File: config.mk
export PLATFORM = ihp-sg13g2
export DESIGN_NAME = time_set_ctrl
export DESIGN_NICKNAME = d
export VERILOG_FILES = /design/src/rtl/time_set_ctrl_pkg.sv /design/src/rtl/time_field_validator.sv /design/src/rtl/time_set_ctrl.sv
export SDC_FILE = /design/constraint.sdc
export NUM_CORES = 1
export LEC_CHECK = 0
export BUFFER_PORTS_ARGS = -buffer_cell sg13g2_buf_2
export CAP_MARGIN = 10
export CORE_MARGIN = 20
export CORE_UTILIZATION = 40
export DETAILED_ROUTE_END_ITERATION = 6
export GPL_ROUTABILITY_DRIVEN = 0
export PLACE_DENSITY = 0.67
export SLEW_MARGIN = 0
export SYNTH_ARGS = -nofsm -noshare
export SYNTH_HDL_FRONTEND = slang
export SYNTH_SLANG_ARGS = --single-unit
File: constraint.sdc
create_clock -name clk -period 2.35 [get_ports clk]
set_input_delay 0.3525 -clock clk [delete_from_list [all_inputs] [get_ports clk]]
set_output_delay 0.3525 -clock clk [all_outputs]
set_load 0.005 [all_outputs]
File: src/rtl/time_set_ctrl_pkg.sv
// -----------------------------------------------------------------------------
// time_set_ctrl_pkg
// Shared definitions for the time-entry controller: field-select codes, BCD
// range limits, the controller state encoding and the state -> field decode.
// -----------------------------------------------------------------------------
package time_set_ctrl_pkg;

    // Field-select codes driven to the display and to the validator.
    localparam logic [2:0] FIELD_HOUR = 3'b011;
    localparam logic [2:0] FIELD_MIN  = 3'b110;
    localparam logic [2:0] FIELD_SEC  = 3'b101;
    localparam logic [2:0] FIELD_NONE = 3'b111;

    // Largest legal packed-BCD values per field.
    localparam logic [7:0] MAX_HOUR_BCD   = 8'h23;
    localparam logic [7:0] MAX_MINSEC_BCD = 8'h59;

    typedef enum logic [2:0] {
        ST_IDLE   = 3'd0,
        ST_HOUR   = 3'd1,
        ST_MIN    = 3'd2,
        ST_SEC    = 3'd3,
        ST_COMMIT = 3'd4
    } state_t;

    function automatic logic [2:0] field_of_state(input state_t s);
        case (s)
            ST_HOUR: return FIELD_HOUR;
            ST_MIN:  return FIELD_MIN;
            ST_SEC:  return FIELD_SEC;
            default: return FIELD_NONE;
        endcase
    endfunction

endpackage

File: src/rtl/time_field_validator.sv
// -----------------------------------------------------------------------------
// time_field_validator
// Combinational check of a two-digit packed-BCD entry against the field that
// is currently being edited.
//   time_in   : packed BCD, tens digit in [7:4]
//   field_sel : FIELD_HOUR / FIELD_MIN / FIELD_SEC / FIELD_NONE
//   valid     : both digits are 0-9 and the value is within the field range;
//               always 0 for FIELD_NONE
// -----------------------------------------------------------------------------
module time_field_validator
    import time_set_ctrl_pkg::*;
(
    input  logic [7:0] time_in,
    input  logic [2:0] field_sel,
    output logic       valid
);

    logic bcd_ok;

    assign bcd_ok = (time_in[7:4] <= 4'd9) && (time_in[3:0] <= 4'd9);

    // NOTE: every output of a combinational block gets a default before the
    // case so no path leaves it unassigned, which would infer a latch.
    always_comb begin
        valid = 1'b0;
        case (field_sel)
            FIELD_HOUR: valid = bcd_ok && (time_in <= MAX_HOUR_BCD);
            FIELD_MIN,
            FIELD_SEC:  valid = bcd_ok && (time_in <= MAX_MINSEC_BCD);
            default:    valid = 1'b0;
        endcase
    end

endmodule

File: src/rtl/time_set_ctrl.sv
// -----------------------------------------------------------------------------
// time_set_ctrl
// Sequences entry of a BCD time (hour, minute, second) for the running clock
// or the alarm, validates each field, stages accepted values and issues one
// write pulse to the selected register bank when all three are accepted.
//
// Ports:
//   clk, rst_n           clock (rising edge), async active-low reset
//   set_req, target_sel  start a session; target 0 = clock, 1 = alarm
//   enter, cancel        accept current time_in / abort session
//   time_in[7:0]         packed BCD entry
//   busy                 session in progress (state != IDLE)
//   field_sel[2:0]       field being edited (111 = none)
//   err                  one-cycle pulse on a rejected enter
//   wr_en, wr_alarm      one-cycle commit pulse and its target
//   hh_out/mm_out/ss_out staged BCD values
//   timeout              one-cycle pulse on session expiry
//
// Build option: define TIME_SET_AUTO_TIMEOUT_EN to abandon a session after
// TIMEOUT_CYCLES idle cycles in a field state; otherwise timeout is tied low.
// -----------------------------------------------------------------------------
module time_set_ctrl
    import time_set_ctrl_pkg::*;
#(
    parameter int TIMEOUT_CYCLES = 1000,
    parameter int TW             = 10
) (
    input  logic       clk,
    input  logic       rst_n,
    input  logic       set_req,
    input  logic       target_sel,
    input  logic       enter,
    input  logic       cancel,
    input  logic [7:0] time_in,
    output logic       busy,
    output logic [2:0] field_sel,
    output logic       err,
    output logic       wr_en,
    output logic       wr_alarm,
    output logic [7:0] hh_out,
    output logic [7:0] mm_out,
    output logic [7:0] ss_out,
    output logic       timeout
);

    // Catch a counter too narrow for the configured timeout at elaboration.
    if (TIMEOUT_CYCLES < 2 || TIMEOUT_CYCLES > (1 << TW)) begin : g_bad_cfg
        $error("time_set_ctrl: TIMEOUT_CYCLES does not fit in TW bits");
    end

    state_t     state_q, state_d;
    logic       err_d, timeout_d, wr_alarm_d;
    logic [7:0] hh_d, mm_d, ss_d;
    logic       field_valid;
    logic       expire;

    assign field_sel = field_of_state(state_q);
    assign busy      = (state_q != ST_IDLE);

    time_field_validator u_validator (
        .time_in   (time_in),
        .field_sel (field_sel),
        .valid     (field_valid)
    );

`ifdef TIME_SET_AUTO_TIMEOUT_EN
    logic [TW-1:0] cnt_q;
    logic          in_field;

    assign in_field = (state_q == ST_HOUR) || (state_q == ST_MIN) || (state_q == ST_SEC);
    // enter and cancel are handled ahead of expiry in the next-state logic.
    assign expire   = in_field && (cnt_q == TW'(TIMEOUT_CYCLES - 1));

    // Restart on any state change, on every enter and outside field states.
    always_ff @(posedge clk or negedge rst_n) begin
        if (!rst_n) begin
            cnt_q <= '0;
        end else if (!in_field || enter || (state_d != state_q)) begin
            cnt_q <= '0;
        end else begin
            cnt_q <= cnt_q + 1'b1;
        end
    end
`else
    assign expire = 1'b0;
`endif

    always_comb begin
        state_d    = state_q;
        err_d      = 1'b0;
        timeout_d  = 1'b0;
        wr_alarm_d = wr_alarm;
        hh_d       = hh_out;
        mm_d       = mm_out;
        ss_d       = ss_out;
        case (state_q)
            ST_IDLE: begin
                if (set_req) begin
                    state_d    = ST_HOUR;
                    wr_alarm_d = target_sel;
                end
            end
            ST_HOUR, ST_MIN, ST_SEC: begin
                if (cancel) begin
                    state_d = ST_IDLE;
                end else if (enter) begin
                    if (field_valid) begin
                        case (state_q)
                            ST_HOUR: begin hh_d = time_in; state_d = ST_MIN;    end
                            ST_MIN:  begin mm_d = time_in; state_d = ST_SEC;    end
                            default: begin ss_d = time_in; state_d = ST_COMMIT; end
                        endcase
                    end else begin
                        err_d = 1'b1;
                    end
                end else if (expire) begin
                    state_d   = ST_IDLE;
                    timeout_d = 1'b1;
                end
            end
            default: state_d = ST_IDLE;  // COMMIT lasts one cycle
        endcase
    end

    // NOTE: state registers use non-blocking assignments so every flop samples
    // the pre-edge values regardless of statement order.
    always_ff @(posedge clk or negedge rst_n) begin
        if (!rst_n) begin
            state_q  <= ST_IDLE;
            err      <= 1'b0;
            wr_en    <= 1'b0;
            wr_alarm <= 1'b0;
            timeout  <= 1'b0;
            hh_out   <= 8'h00;
            mm_out   <= 8'h00;
            ss_out   <= 8'h00;
        end else begin
            state_q  <= state_d;
            err      <= err_d;
            wr_en    <= (state_d == ST_COMMIT);  // high exactly while in COMMIT
            wr_alarm <= wr_alarm_d;
            timeout  <= timeout_d;
            hh_out   <= hh_d;
            mm_out   <= mm_d;
            ss_out   <= ss_d;
        end
    end

endmodule

==> metrics.md, run 1 <==
| Metric | Value |
|---|---|
| Status | finished, final reports clean |
| Buf/Inv on CP | 1 |
| CTS Buffer Depth | 2 |
| Flop pwr share | 67.9% |
| CTS tree | built |
| Port bufs | 44 |
| Switching share of total power | 15.4% |
| Row cnt | 18 |
| Antenna-violating nets left | 0 |
| Setup Buffers After CTS | 0 |
| Combinational share of power | 7.5% |
| Core Area | 0.00496 mm2 |
| Register area share after synthesis | between 60% and 70% |
| Clk pin slew, worst setup/hold paths | around 0.04 ns |
| Die area | 0.0129 mm2 |
| Die height | about 110 um |
| Most common cell after layout, fill and taps aside | buf_2 |
| Reg2reg start | state_q[1] |
| CTS H-Tree Depth | 3 |
| Max-fanout violation count | 0 |
| Initial Util | 43.6% |
| Non-filler cells, final | 148 |
| CTS Hold Buffers Added | 0 |
| Mapped cell area | 0.00217 mm2 |
| Total GRT Usage | 4.96% |
| Crit end category | flip-flop |
| Setup violations, final | 0 |
| Via count | 820 |
| Antenna diode count | 0 |
| Fin crit share | 73.1% |
| Slowest stage cell, crit path | nor3_1 |
| Clock sinks | 29 |
| Taps Inserted | 0 |
| Pleak | 154 nW |
| Net switching power | 0.000163 W |
| Final wirelength | 4260 um |
| Reg2reg end | ss_out[1] |
| Flops & latches, synth | 29 |
| Nets@finish | 161 |
| Top delay family on crit path | simple AND/OR/NAND/NOR gates |
| Routed wl Metal4 | 110 um |
| Detailed Route Iter0 Violations | 37 |
| Metal3 routed wirelength | 1890 um |
| Cell count of the worst hold path | 1 |
| CP Launch Point | state_q[1] |
| Worst IR Drop VDD | 0.00291 V |
| Max Cap Violations | 0 |
| Max-slew violations | 0 |
| Chip width | 114 um |
| Cells after DPL | 136 |
| Share of post-route cells with drive strength above 1 | 39.2% |
| Hold Vio Cnt, Final | 0 |
| First-pass detailed-route iteration total | 4 |
| Initial antenna violation count | 0 |
| CP Launch Type | flip-flop |
| CP peak stage delay | roughly 0.40 ns |
| Crit path to | ss_out[1] |
| Post-cts gate resize count | 0 |
| Commonest non-fill, non-tap cells in the layout | buf_2, dfrbpq_1, mux2_1 |
| Hold Path Class | flip-flop to flip-flop |
| Unrepaired setup endpoints after global routing | no |
| Vias in the first global route | 950 |
| Max FO, Critical Path | 7 |
| Clock Skew | between 0.003 and 0.004 ns |
| Post-route cell area | 0.00274 mm2 |
| Congestion Overflow GR | 0 |
| Syn Inst Count | 87 |
| Synth Net Count | roughly 100 |
| Min Clock Period, post-route | about 1.7 ns |
| First-pass GRT wire length | 6480 um |
| Dpl cell area | 0.00259 mm2 |
| R2R cell count | 6 |
| IO Count | 46 |
| Top post-synthesis cells by area | dfrbpq_1, mux2_1, and2_1 |
| Syn-to-layout area delta | 26.5% |
| DR vias/cell | 5.54 |
| Routed length on Metal2 | 2260 um |
| Measured slew at the worst slew-check pin | 0.373 ns |
| Setup TNS | 0 ns |
| Crit path kind | flip-flop to flip-flop |
| Crit-path cells | nand2b_2, o21ai_1, nand4_1, nor3_1, buf_1, mux2_1 |
| Worst slew margin | 85.1% |
| Synth top area share | between 60% and 70% |
| Routed WL per cell | 28.8 um |
| R2R setup slack | 0.63 ns |
| Critical path depth | 6 |
| Final Util | roughly 55% |
| Clock Root Buffer | buf_4 |
| Clock share of power | approximately a quarter |
| Pint | 0.000897 W |
| Worst Path Arrival | 1.81 ns |
| Synth cell types | 25 |
| Cell taking the most area after synthesis | dfrbpq_1 |
| F_max | slightly below 600 MHz |
| Min Hold Slack | 0.273 ns |
| Critical path required time | 2.45 ns |
| Clock Latency Late Sink | roughly 0.21 ns |
| Avg Synthesized Cell Area | 24.9 um2 |
| Largest net degree at the start of global routing | 9 |
| Ys Warns | 1 |
| Num CTS Buffers | 9 |
| Drt drc | 0 |
| Pwr dens | 387 mW/mm2 |
| DPL Wire Length | between 3000 and 4000 um |
==> flip-flops by register name, indices dropped and copies added, names as in the netlist <==
register and flops:
hh_out 8, mm_out 8, ss_out 8, state_q 3, err 1, wr_alarm 1
==> area by class of cell <==
class,count,area [um2]
fill,273,2220
multi-input combinational,51,691
inverter,3,16.3
clock buffer,9,131
timing repair buffer,52,457
tie,1,7.26
sequential,29,1420
clock inverter,3,16.3
==> stage by stage <==
step | total power [W] | setup slack [ns]
finish | 0.00106 | 0.633
global route | 0.00110 | 0.494
CTS | 0.00107 | 0.619
detailed placement | 0.000808 | 0.441
global placement | 0.000806 | 0.570
floorplan | 0.000755 | 0.944
==> per-layer routing <==
| metal | share of wire [%] | global-route usage [%] | vias up |
|---|---|---|---|
| Metal5 | 0 | 0 | - |
| Metal3 | 44 | 7.73 | 17 |
| Metal4 | 2.6 | 0 | 0 |
| Metal1 | - | - | 443 |
| Metal2 | 53 | 12.8 | 360 |
==> how the worst min path moves through the flow <==
stage | slack [ns] | to | start
after floorplan | 0.26 | mm_out[7] | mm_out[7]
after global placement | 0.26 | mm_out[7] | mm_out[7]
after detailed placement | 0.27 | mm_out[7] | mm_out[7]
after CTS | 0.28 | mm_out[7] | mm_out[7]
after global routing | 0.29 | ss_out[7] | ss_out[7]
final | 0.27 | hh_out[7] | hh_out[7]
==> cells by family (layout without fill, tap and decap cells) <==
| group | count (synthesis) | after routing | share of synthesized area (%) |
|---|---|---|---|
| AOI/OAI and AO/OA | 4 | 4 | 1.84 |
| other | 1 | 1 | 0.335 |
| muxes | 21 | 21 | 17.6 |
| buffers and inverters | 6 | 67 | 2.18 |
| DFF | 29 | 29 | 65.6 |
| and+or+nand+nor | 26 | 26 | 12.5 |
==> power by group through the flow <==
stage / Combinational [W] / Clock [W] / Sequential [W]
6_report: 0.0000794 / 0.000261 / 0.000720
5_1_grt: 0.0000890 / 0.000290 / 0.000722
4_1_cts: 0.0000813 / 0.000268 / 0.000721
3_3_place_gp: 0.0000795 / 0 / 0.000727
3_5_place_dp: 0.0000805 / 0 / 0.000728
2_1_floorplan: 0.0000274 / 0 / 0.000728
==> synthesized netlist by cell type <==
master    count
nor2b_1       3
or3_1         1
mux2_1       21
nand2b_2      1
or2_1         1
nand2_1       2
nand3b_1      2
nor3_2        1
dfrbpq_1     29
o21ai_1       3
or4_1         1
nand2b_1      1
buf_2         1
and2_1        3
inv_1         3
nand4_1       1
a21o_1        1
or2_2         2
nor3_1        1
nand3_1       3
nor2_1        2
tielo         1
buf_1         1
buf_4         1
and4_2        1
Power figures use the tool's default switching activity.
==> run 2: changes to the inputs <==
--- a/config.mk
+++ b/config.mk
@@ -5,13 +5,14 @@
 export SDC_FILE = /design/constraint.sdc
 export NUM_CORES = 1
 export LEC_CHECK = 0
+export ABC_AREA = 1
 export BUFFER_PORTS_ARGS = -buffer_cell sg13g2_buf_2
 export CAP_MARGIN = 10
 export CORE_MARGIN = 20
 export CORE_UTILIZATION = 40
 export DETAILED_ROUTE_END_ITERATION = 6
 export GPL_ROUTABILITY_DRIVEN = 0
-export PLACE_DENSITY = 0.67
+export PLACE_DENSITY = 0.69
 export SLEW_MARGIN = 0
 export SYNTH_ARGS = -nofsm -noshare
 export SYNTH_HDL_FRONTEND = slang
==> constraint.sdc (replaced) <==
create_clock -name clk -period 1.5 [get_ports clk]
set_input_delay 0.225 -clock clk [delete_from_list [all_inputs] [get_ports clk]]
set_output_delay 0.225 -clock clk [all_outputs]
set_load 0.005 [all_outputs]
==> run 2 against run 1 <==
- synthesized area rose by 4.7%
- count of clock-buffer cells in the layout did not move
- cell area rose by 3.0%
- first-iteration DRC count rose by 41%
- die area rose by 3.0%
- flip-flop and latch count did not move
- fmax rose by 37%
- worst setup slack got worse by 0.39 ns
- critical path type unchanged
- critical endpoint is now ss_out[4]
- largest cell class unchanged
- highest routed layer unchanged
==> metrics.md, run 2 <==
| Metric | Value |
|---|---|
| Status | finished, final reports clean |
| Crit path kind | flip-flop to flip-flop |
| Min Hold Slack | 0.187 ns (-0.0859 ns) |
| Initial Util | 42.2% (-1.5 points) |
| Initial antenna violation count | 0 (unchanged) |
| CTS Hold Buffers Added | 0 (unchanged) |
| Hold Vio Cnt, Final | 0 (unchanged) |
| Top post-synthesis cells by area | dfrbpq_1, nand2_1, o21ai_1 |
| First-pass GRT wire length | 7290 um (+13%) |
| CTS tree | built |
| Clock sinks | 29 (unchanged) |
| Worst Path Arrival | 1.34 ns (-0.47 ns) |
| Total GRT Usage | 5.13% (+0.17 points) |
| GRT Metal3 Usage | 6.82% (-0.90 points) |
| Congestion Overflow GR | 0 (unchanged) |
| Clk pin slew, worst setup/hold paths | 0.04 ns (about the same) |
| Syn-to-layout area delta | 24.4% |
| Synth Net Count | 142 (+41%) |
| Unrepaired setup endpoints after global routing | no |
| Post-synth top cells | nand2_1, dfrbpq_1, o21ai_1 |
| Max-slew violations | 0 (unchanged) |
| Max Cap Violations | 0 (unchanged) |
| First-pass detailed-route iteration total | 4 (unchanged) |
| Nets@finish | 201 (+25%) |
| Commonest non-fill, non-tap cells in the layout | buf_2, nand2_1, dfrbpq_1 |
| Crit end category | flip-flop |
| Measured slew at the worst slew-check pin | 0.222 ns (-0.151 ns) |
| Via count | 1027 (+25%) |
| Synth top area share | 62.6% (-2.9 points) |
| Metal2 usage | 14.8% (+2.0 points) |
| Setup Buffers After CTS | 0 (unchanged) |
| Share of post-route cells with drive strength above 1 | 35.1% (-4.1 points) |
| Routed WL per cell | 24.8 um (-14%) |
| Critical path required time | 1.58 ns (-0.87 ns) |
| Top Registers | hh_out (8), mm_out (8), ss_out (8) |
| Row cnt | 19 (+1) |
| Core Area | 0.00538 mm2 (+8.3%) |
| Taps Inserted | 0 (unchanged) |
| Clock Root Buffer | buf_4 |
| Min Clock Period, post-route | 1.26 ns (-0.461 ns) |
| Antenna-violating nets left | 0 (unchanged) |
| Flops & latches, synth | 29 (unchanged) |
| R2R setup slack | 0.24 ns (-0.39 ns) |
| Pleak | 172 nW (+12%) |
| Clock Latency Late Sink | 0.22 ns (about the same) |
| Register area share after synthesis | 62.6% (-2.9 points) |
| Syn Inst Count | 128 (+47%) |
| Worst IR Drop VDD | 0.00471 V (+62%) |
| CP Launch Type | flip-flop |
| Port bufs | 44 (unchanged) |
| Busiest layer in global routing | Metal2 |
| Most common cell after layout, fill and taps aside | buf_2 |
| IO Count | 46 (unchanged) |
| Die height | 115 um (+1.5%) |
| DPL Wire Length | 3750 um (+10%) |
| Cell taking the most area after synthesis | dfrbpq_1 |
| Post-synth top flop | dfrbpq_1 |
| Antenna diode count | 0 (unchanged) |
| Setup TNS | 0 ns (unchanged) |
| Final wirelength | 4660 um (+9.3%) |
| Vias in the first global route | 1081 (+14%) |
| Setup violations, final | 0 (unchanged) |
| Num CTS Buffers | 9 (unchanged) |
| Chip width | 115 um (+1.5%) |
| Clock Skew | 0.00498 ns (+0.00179 ns) |
| Fin crit share | 83.8% (+11 points) |
| Drt drc | 0 (unchanged) |
| Most instantiated library cell after synthesis | nand2_1 |
| Ys Warns | 1 (unchanged) |
| Hold Path Class | primary input to flip-flop |
| Die area | 0.0133 mm2 (+3.0%) |
| CTS Buffer Depth | 2 (unchanged) |
| Worst slew margin | 91.2% (+6.0 points) |
| Detailed Route Iter0 Violations | 52 (+41%) |
| Pwr dens | 574 mW/mm2 (+48%) |
| Mapped cell area | 0.00227 mm2 (+4.7%) |
| Synth cell types | 22 (-12%) |
| Max-fanout violation count | 0 (unchanged) |
| F_max | 796 MHz (+37%) |
| CTS H-Tree Depth | 3 (unchanged) |
| Cells after DPL | 176 (+29%) |
| Post-cts gate resize count | 0 (unchanged) |
| Non-filler cells, final | 188 (+27%) |
| DR vias/cell | 5.46 (-1.4%) |
| Max FO, Critical Path | 7 (unchanged) |
| Avg Synthesized Cell Area | 17.7 um2 (-29%) |
| Largest net degree at the start of global routing | 9 (unchanged) |
| Metal4 Resource Use GR | 0% (unchanged) |
==> run 2: cell types whose count changed after synthesis, moves of 3 or more <==
cell and change:
o21ai_1 +19, nand2_2 +3, inv_2 +3, mux2_1 -20, inv_1 +8, nor2_1 +4, nand2_1 +28
==> run 2: worst paths after layout <==
check                             to  startpoint  cells after the start
max                        ss_out[4]  state_q[2]                     10
min                              err       enter                      3
max reg2reg                ss_out[4]  state_q[2]                     10
min reg2reg                ss_out[7]   ss_out[7]                      1
max in group asynchronous  hh_out[4]       rst_n                      2
min in group asynchronous  ss_out[1]       rst_n                      1
==> run 2: critical path, cell delays in order (launching register included) <==
cell	delay, ns
dfrbpq_1	0.25
inv_8	0.04
nand2_2	0.05
o21ai_1	0.05
nand2_1	0.08
nand2_2	0.05
nand3_1	0.13
nor2_1	0.10
nand2_2	0.12
buf_1	0.14
o21ai_1	0.10
==> run 2: cells by family (layout without fill, tap and decap cells) <==
family	count (synthesis)	count (layout)	synth area share, %
mux	1	1	0.800
buf+inv	19	79	6.80
compound gates	23	23	9.20
other cells	1	1	0.320
flops	29	29	62.6
simple gates	55	55	20.2
==> run 2: report_power, final <==
| group | switching (W) | internal (W) | total (W) |
|---|---|---|---|
| Clock | 0.000187 | 0.000225 | 0.000412 |
| Sequential | 0.0000122 | 0.00109 | 0.00110 |
| Combinational | 0.0000560 | 0.0000485 | 0.000105 |
==> run 2: layer usage <==
metal   routed length (um)  vias to the layer above
Metal1                   -                      551
Metal2                2820                      467
Metal3                1760                        9
Metal4                  85                        0
Metal5                   0                        -
==> run 2: cell type report <==
| cell class | count | area, um2 |
|---|---|---|
| Multi-Input combinational cell | 79 | 686 |
| Fill cell | 324 | 2560 |
| Tie cell | 1 | 7.26 |
| Clock buffer | 9 | 131 |
| Sequential cell | 29 | 1420 |
| Clock inverter | 3 | 16.3 |
| Timing Repair Buffer | 52 | 461 |
| Inverter | 15 | 99.8 |
==> run 2: per-stage QoR <==
step / util [%] / instance area, um2 / power [W] / setup slack (ns)
CTS: 52.5 / 2820 / 0.00163 / 0.237
finish: 52.5 / 2820 / 0.00162 / 0.244
global placement: 49.7 / 2670 / 0.00122 / 0.232
global route: 52.5 / 2820 / 0.00167 / 0.0875
detailed placement: 49.7 / 2670 / 0.00122 / 0.173
floorplan: - / 2270 / 0.00115 / 0.427
==> run 3: changes to the inputs <==
--- a/config.mk
+++ b/config.mk
@@ -12,7 +12,7 @@
 export CORE_UTILIZATION = 40
 export DETAILED_ROUTE_END_ITERATION = 6
 export GPL_ROUTABILITY_DRIVEN = 0
-export PLACE_DENSITY = 0.69
+export PLACE_DENSITY = 0.66
 export SLEW_MARGIN = 0
 export SYNTH_ARGS = -nofsm -noshare
 export SYNTH_HDL_FRONTEND = slang
==> constraint.sdc (replaced) <==
create_clock -name clk -period 1.3 [get_ports clk]
set_input_delay 0.195 -clock clk [delete_from_list [all_inputs] [get_ports clk]]
set_output_delay 0.195 -clock clk [all_outputs]
set_load 0.005 [all_outputs]
==> run 3 against run 2 <==
- global-route usage decreased by 0.14 points
- via count is 0.58% higher
- register-to-register slack got worse by 0.11 ns
- count of clock-buffer cells in the layout did not move
- combinational power is 14% higher
- fmax is 7.6% higher
- flip-flop and latch count stayed put
- first-iteration DRC count decreased by 35%
- die area unchanged
- non-clock buffer count increased by 3
- critical endpoint is now ss_out[0]
==> metrics.md, run 3 (synthesis results as in run 2) <==
| Metric | Value |
|---|---|
| Nets@finish | 204 (+1.5%) |
| Setup Buffers After CTS | 0 (unchanged) |
| Total GRT Usage | 4.99% (-0.14 points) |
| Metal4 Resource Use GR | 0% (unchanged) |
| Unrepaired setup endpoints after global routing | no |
| Top Registers | hh_out (8), mm_out (8), ss_out (8) |
| Drt drc | 0 (unchanged) |
| Via count | 1033 (+0.58%) |
| CTS Buffer Depth | 2 (unchanged) |
| DR vias/cell | 5.41 (-1.0%) |
| Max FO, Critical Path | 8 (+1) |
| Critical path required time | 1.38 ns (-0.20 ns) |
| Max Cap Violations | 0 (unchanged) |
| Post-cts gate resize count | 0 (unchanged) |
| Worst IR Drop VDD | 0.00511 V (+8.3%) |
| Routed WL per cell | 24.3 um (-1.8%) |
| Chip width | 115 um (unchanged) |
| Clock Latency Late Sink | 0.21 ns (about the same) |
| Num CTS Buffers | 9 (unchanged) |
| First-pass GRT wire length | 7100 um (-2.7%) |
| Crit end category | flip-flop |
| CTS H-Tree Depth | 3 (unchanged) |
| CP Launch Type | flip-flop |
| Clock sinks | 29 (unchanged) |
| Share of post-route cells with drive strength above 1 | 35.6% (+0.50 points) |
| Detailed Route Iter0 Violations | 34 (-35%) |
| Row cnt | 19 (unchanged) |
| Crit path kind | flip-flop to flip-flop |
| Max-slew violations | 0 (unchanged) |
| Die height | 115 um (unchanged) |
| Vias in the first global route | 1039 (-3.9%) |
| Hold Vio Cnt, Final | 0 (unchanged) |
| Busiest layer in global routing | Metal2 |
| Congestion Overflow GR | 0 (unchanged) |
| Clock Root Buffer | buf_4 |
| Pwr dens | 656 mW/mm2 (+14%) |
| Setup violations, final | 0 (unchanged) |
| Initial Util | 42.2% (unchanged) |
| Measured slew at the worst slew-check pin | 0.207 ns (-0.0141 ns) |
| GRT Metal3 Usage | 7.06% (+0.24 points) |
| Worst Path Arrival | 1.25 ns (-0.09 ns) |
| Fin crit share | 89.8% (+6.1 points) |
| Port bufs | 44 (unchanged) |
| Worst slew margin | 91.7% (+0.56 points) |
| Pleak | 168 nW (-2.3%) |
| Post-Place Worst Slack | 0.0708 ns (-0.102 ns) |
| First-pass detailed-route iteration total | 4 (unchanged) |
| Antenna diode count | 0 (unchanged) |
| Hold Path Class | primary input to flip-flop |
| Syn-to-layout area delta | 25.5% |
| Largest net degree at the start of global routing | 9 (unchanged) |
| Clock Skew | 0.00611 ns (+0.00112 ns) |
| Commonest non-fill, non-tap cells in the layout | buf_2, nand2_1, dfrbpq_1 |
| Final wirelength | 4650 um (-0.28%) |
| Clk pin slew, worst setup/hold paths | 0.04 ns (about the same) |
| DPL Wire Length | 3750 um (about the same) |
| F_max | 856 MHz (+7.6%) |
| Setup TNS | 0 ns (unchanged) |
| Die area | 0.0133 mm2 (unchanged) |
| IO Count | 46 (unchanged) |
| Core Area | 0.00538 mm2 (unchanged) |
| Min Clock Period, post-route | 1.17 ns (-0.0884 ns) |
| Initial antenna violation count | 0 (unchanged) |
| Most common cell after layout, fill and taps aside | buf_2 |
| Status | finished, final reports clean |
| CTS tree | built |
| Post-route setup slack | 0.132 ns (-0.112 ns) |
| CTS Hold Buffers Added | 0 (unchanged) |
| Taps Inserted | 0 (unchanged) |
| Max-fanout violation count | 0 (unchanged) |
| Metal2 usage | 13.8% (-0.95 points) |
| Antenna-violating nets left | 0 (unchanged) |
[run 3: cell count changes in the layout (fill, tap and decap cells not counted)]
cell | before | now
buf_2 | 46 | 47
dfrbpq_1 | 29 | 28
dfrbpq_2 | 0 | 1
buf_1 | 6 | 8
[run 3: path summary, 6_finish.rpt]
path	startpoint	endpoint	slack (ns)	cells past startpoint
max	state_q[2]	ss_out[0]	0.13	10
min	enter	err	0.17	3
max reg2reg	state_q[2]	ss_out[0]	0.13	10
min reg2reg	ss_out[7]	ss_out[7]	0.28	1
max in group asynchronous	rst_n	ss_out[7]	0.80	2
min in group asynchronous	rst_n	mm_out[7]	0.22	1
[run 3: power breakdown]
part	total, W	switching, W	internal [W]
combinational	0.000120	0.0000628	0.0000571
clock	0.000474	0.000215	0.000259
sequential	0.00127	0.0000142	0.00126
[run 3: critical path, cell delays in order (launching register included)]
cell	delay [ns]
dfrbpq_2	0.22
inv_8	0.04
nand2_2	0.05
o21ai_1	0.05
nand2_1	0.08
nand2_2	0.05
nand3_1	0.13
nor2_1	0.10
nand2_2	0.07
buf_2	0.13
o21ai_1	0.11
[run 3: layer usage]
| metal | routed length (um) | vias to the layer above |
|---|---|---|
| Metal5 | 0 | - |
| Metal4 | 39 | 0 |
| Metal3 | 1870 | 10 |
| Metal2 | 2740 | 467 |
| Metal1 | - | 556 |
[run 3: layout make-up]
class                      count  area, um2
timing repair buffer          55        484
clock buffer                   9        131
multi-input combinational     79        686
inverter                      15       99.8
fill                         326       2530
clock inverter                 3       16.3
sequential                    29       1420
tie                            1       7.26
[run 3: per-stage QoR]
| stage | area (um2) | hold slack [ns] | power [W] | cells | utilization [%] |
|---|---|---|---|---|---|
| after detailed placement | 2700 | 0.268 | 0.00141 | 179 | 50.1 |
| after global placement | 2700 | 0.265 | 0.00141 | 179 | 50.1 |
| after global routing | 2850 | 0.169 | 0.00193 | 191 | 52.9 |
| final | 2850 | 0.168 | 0.00187 | 191 | 52.9 |
| after CTS | 2840 | 0.161 | 0.00188 | 191 | 52.9 |
| after floorplan | 2270 | 0.264 | 0.00133 | 128 | - |
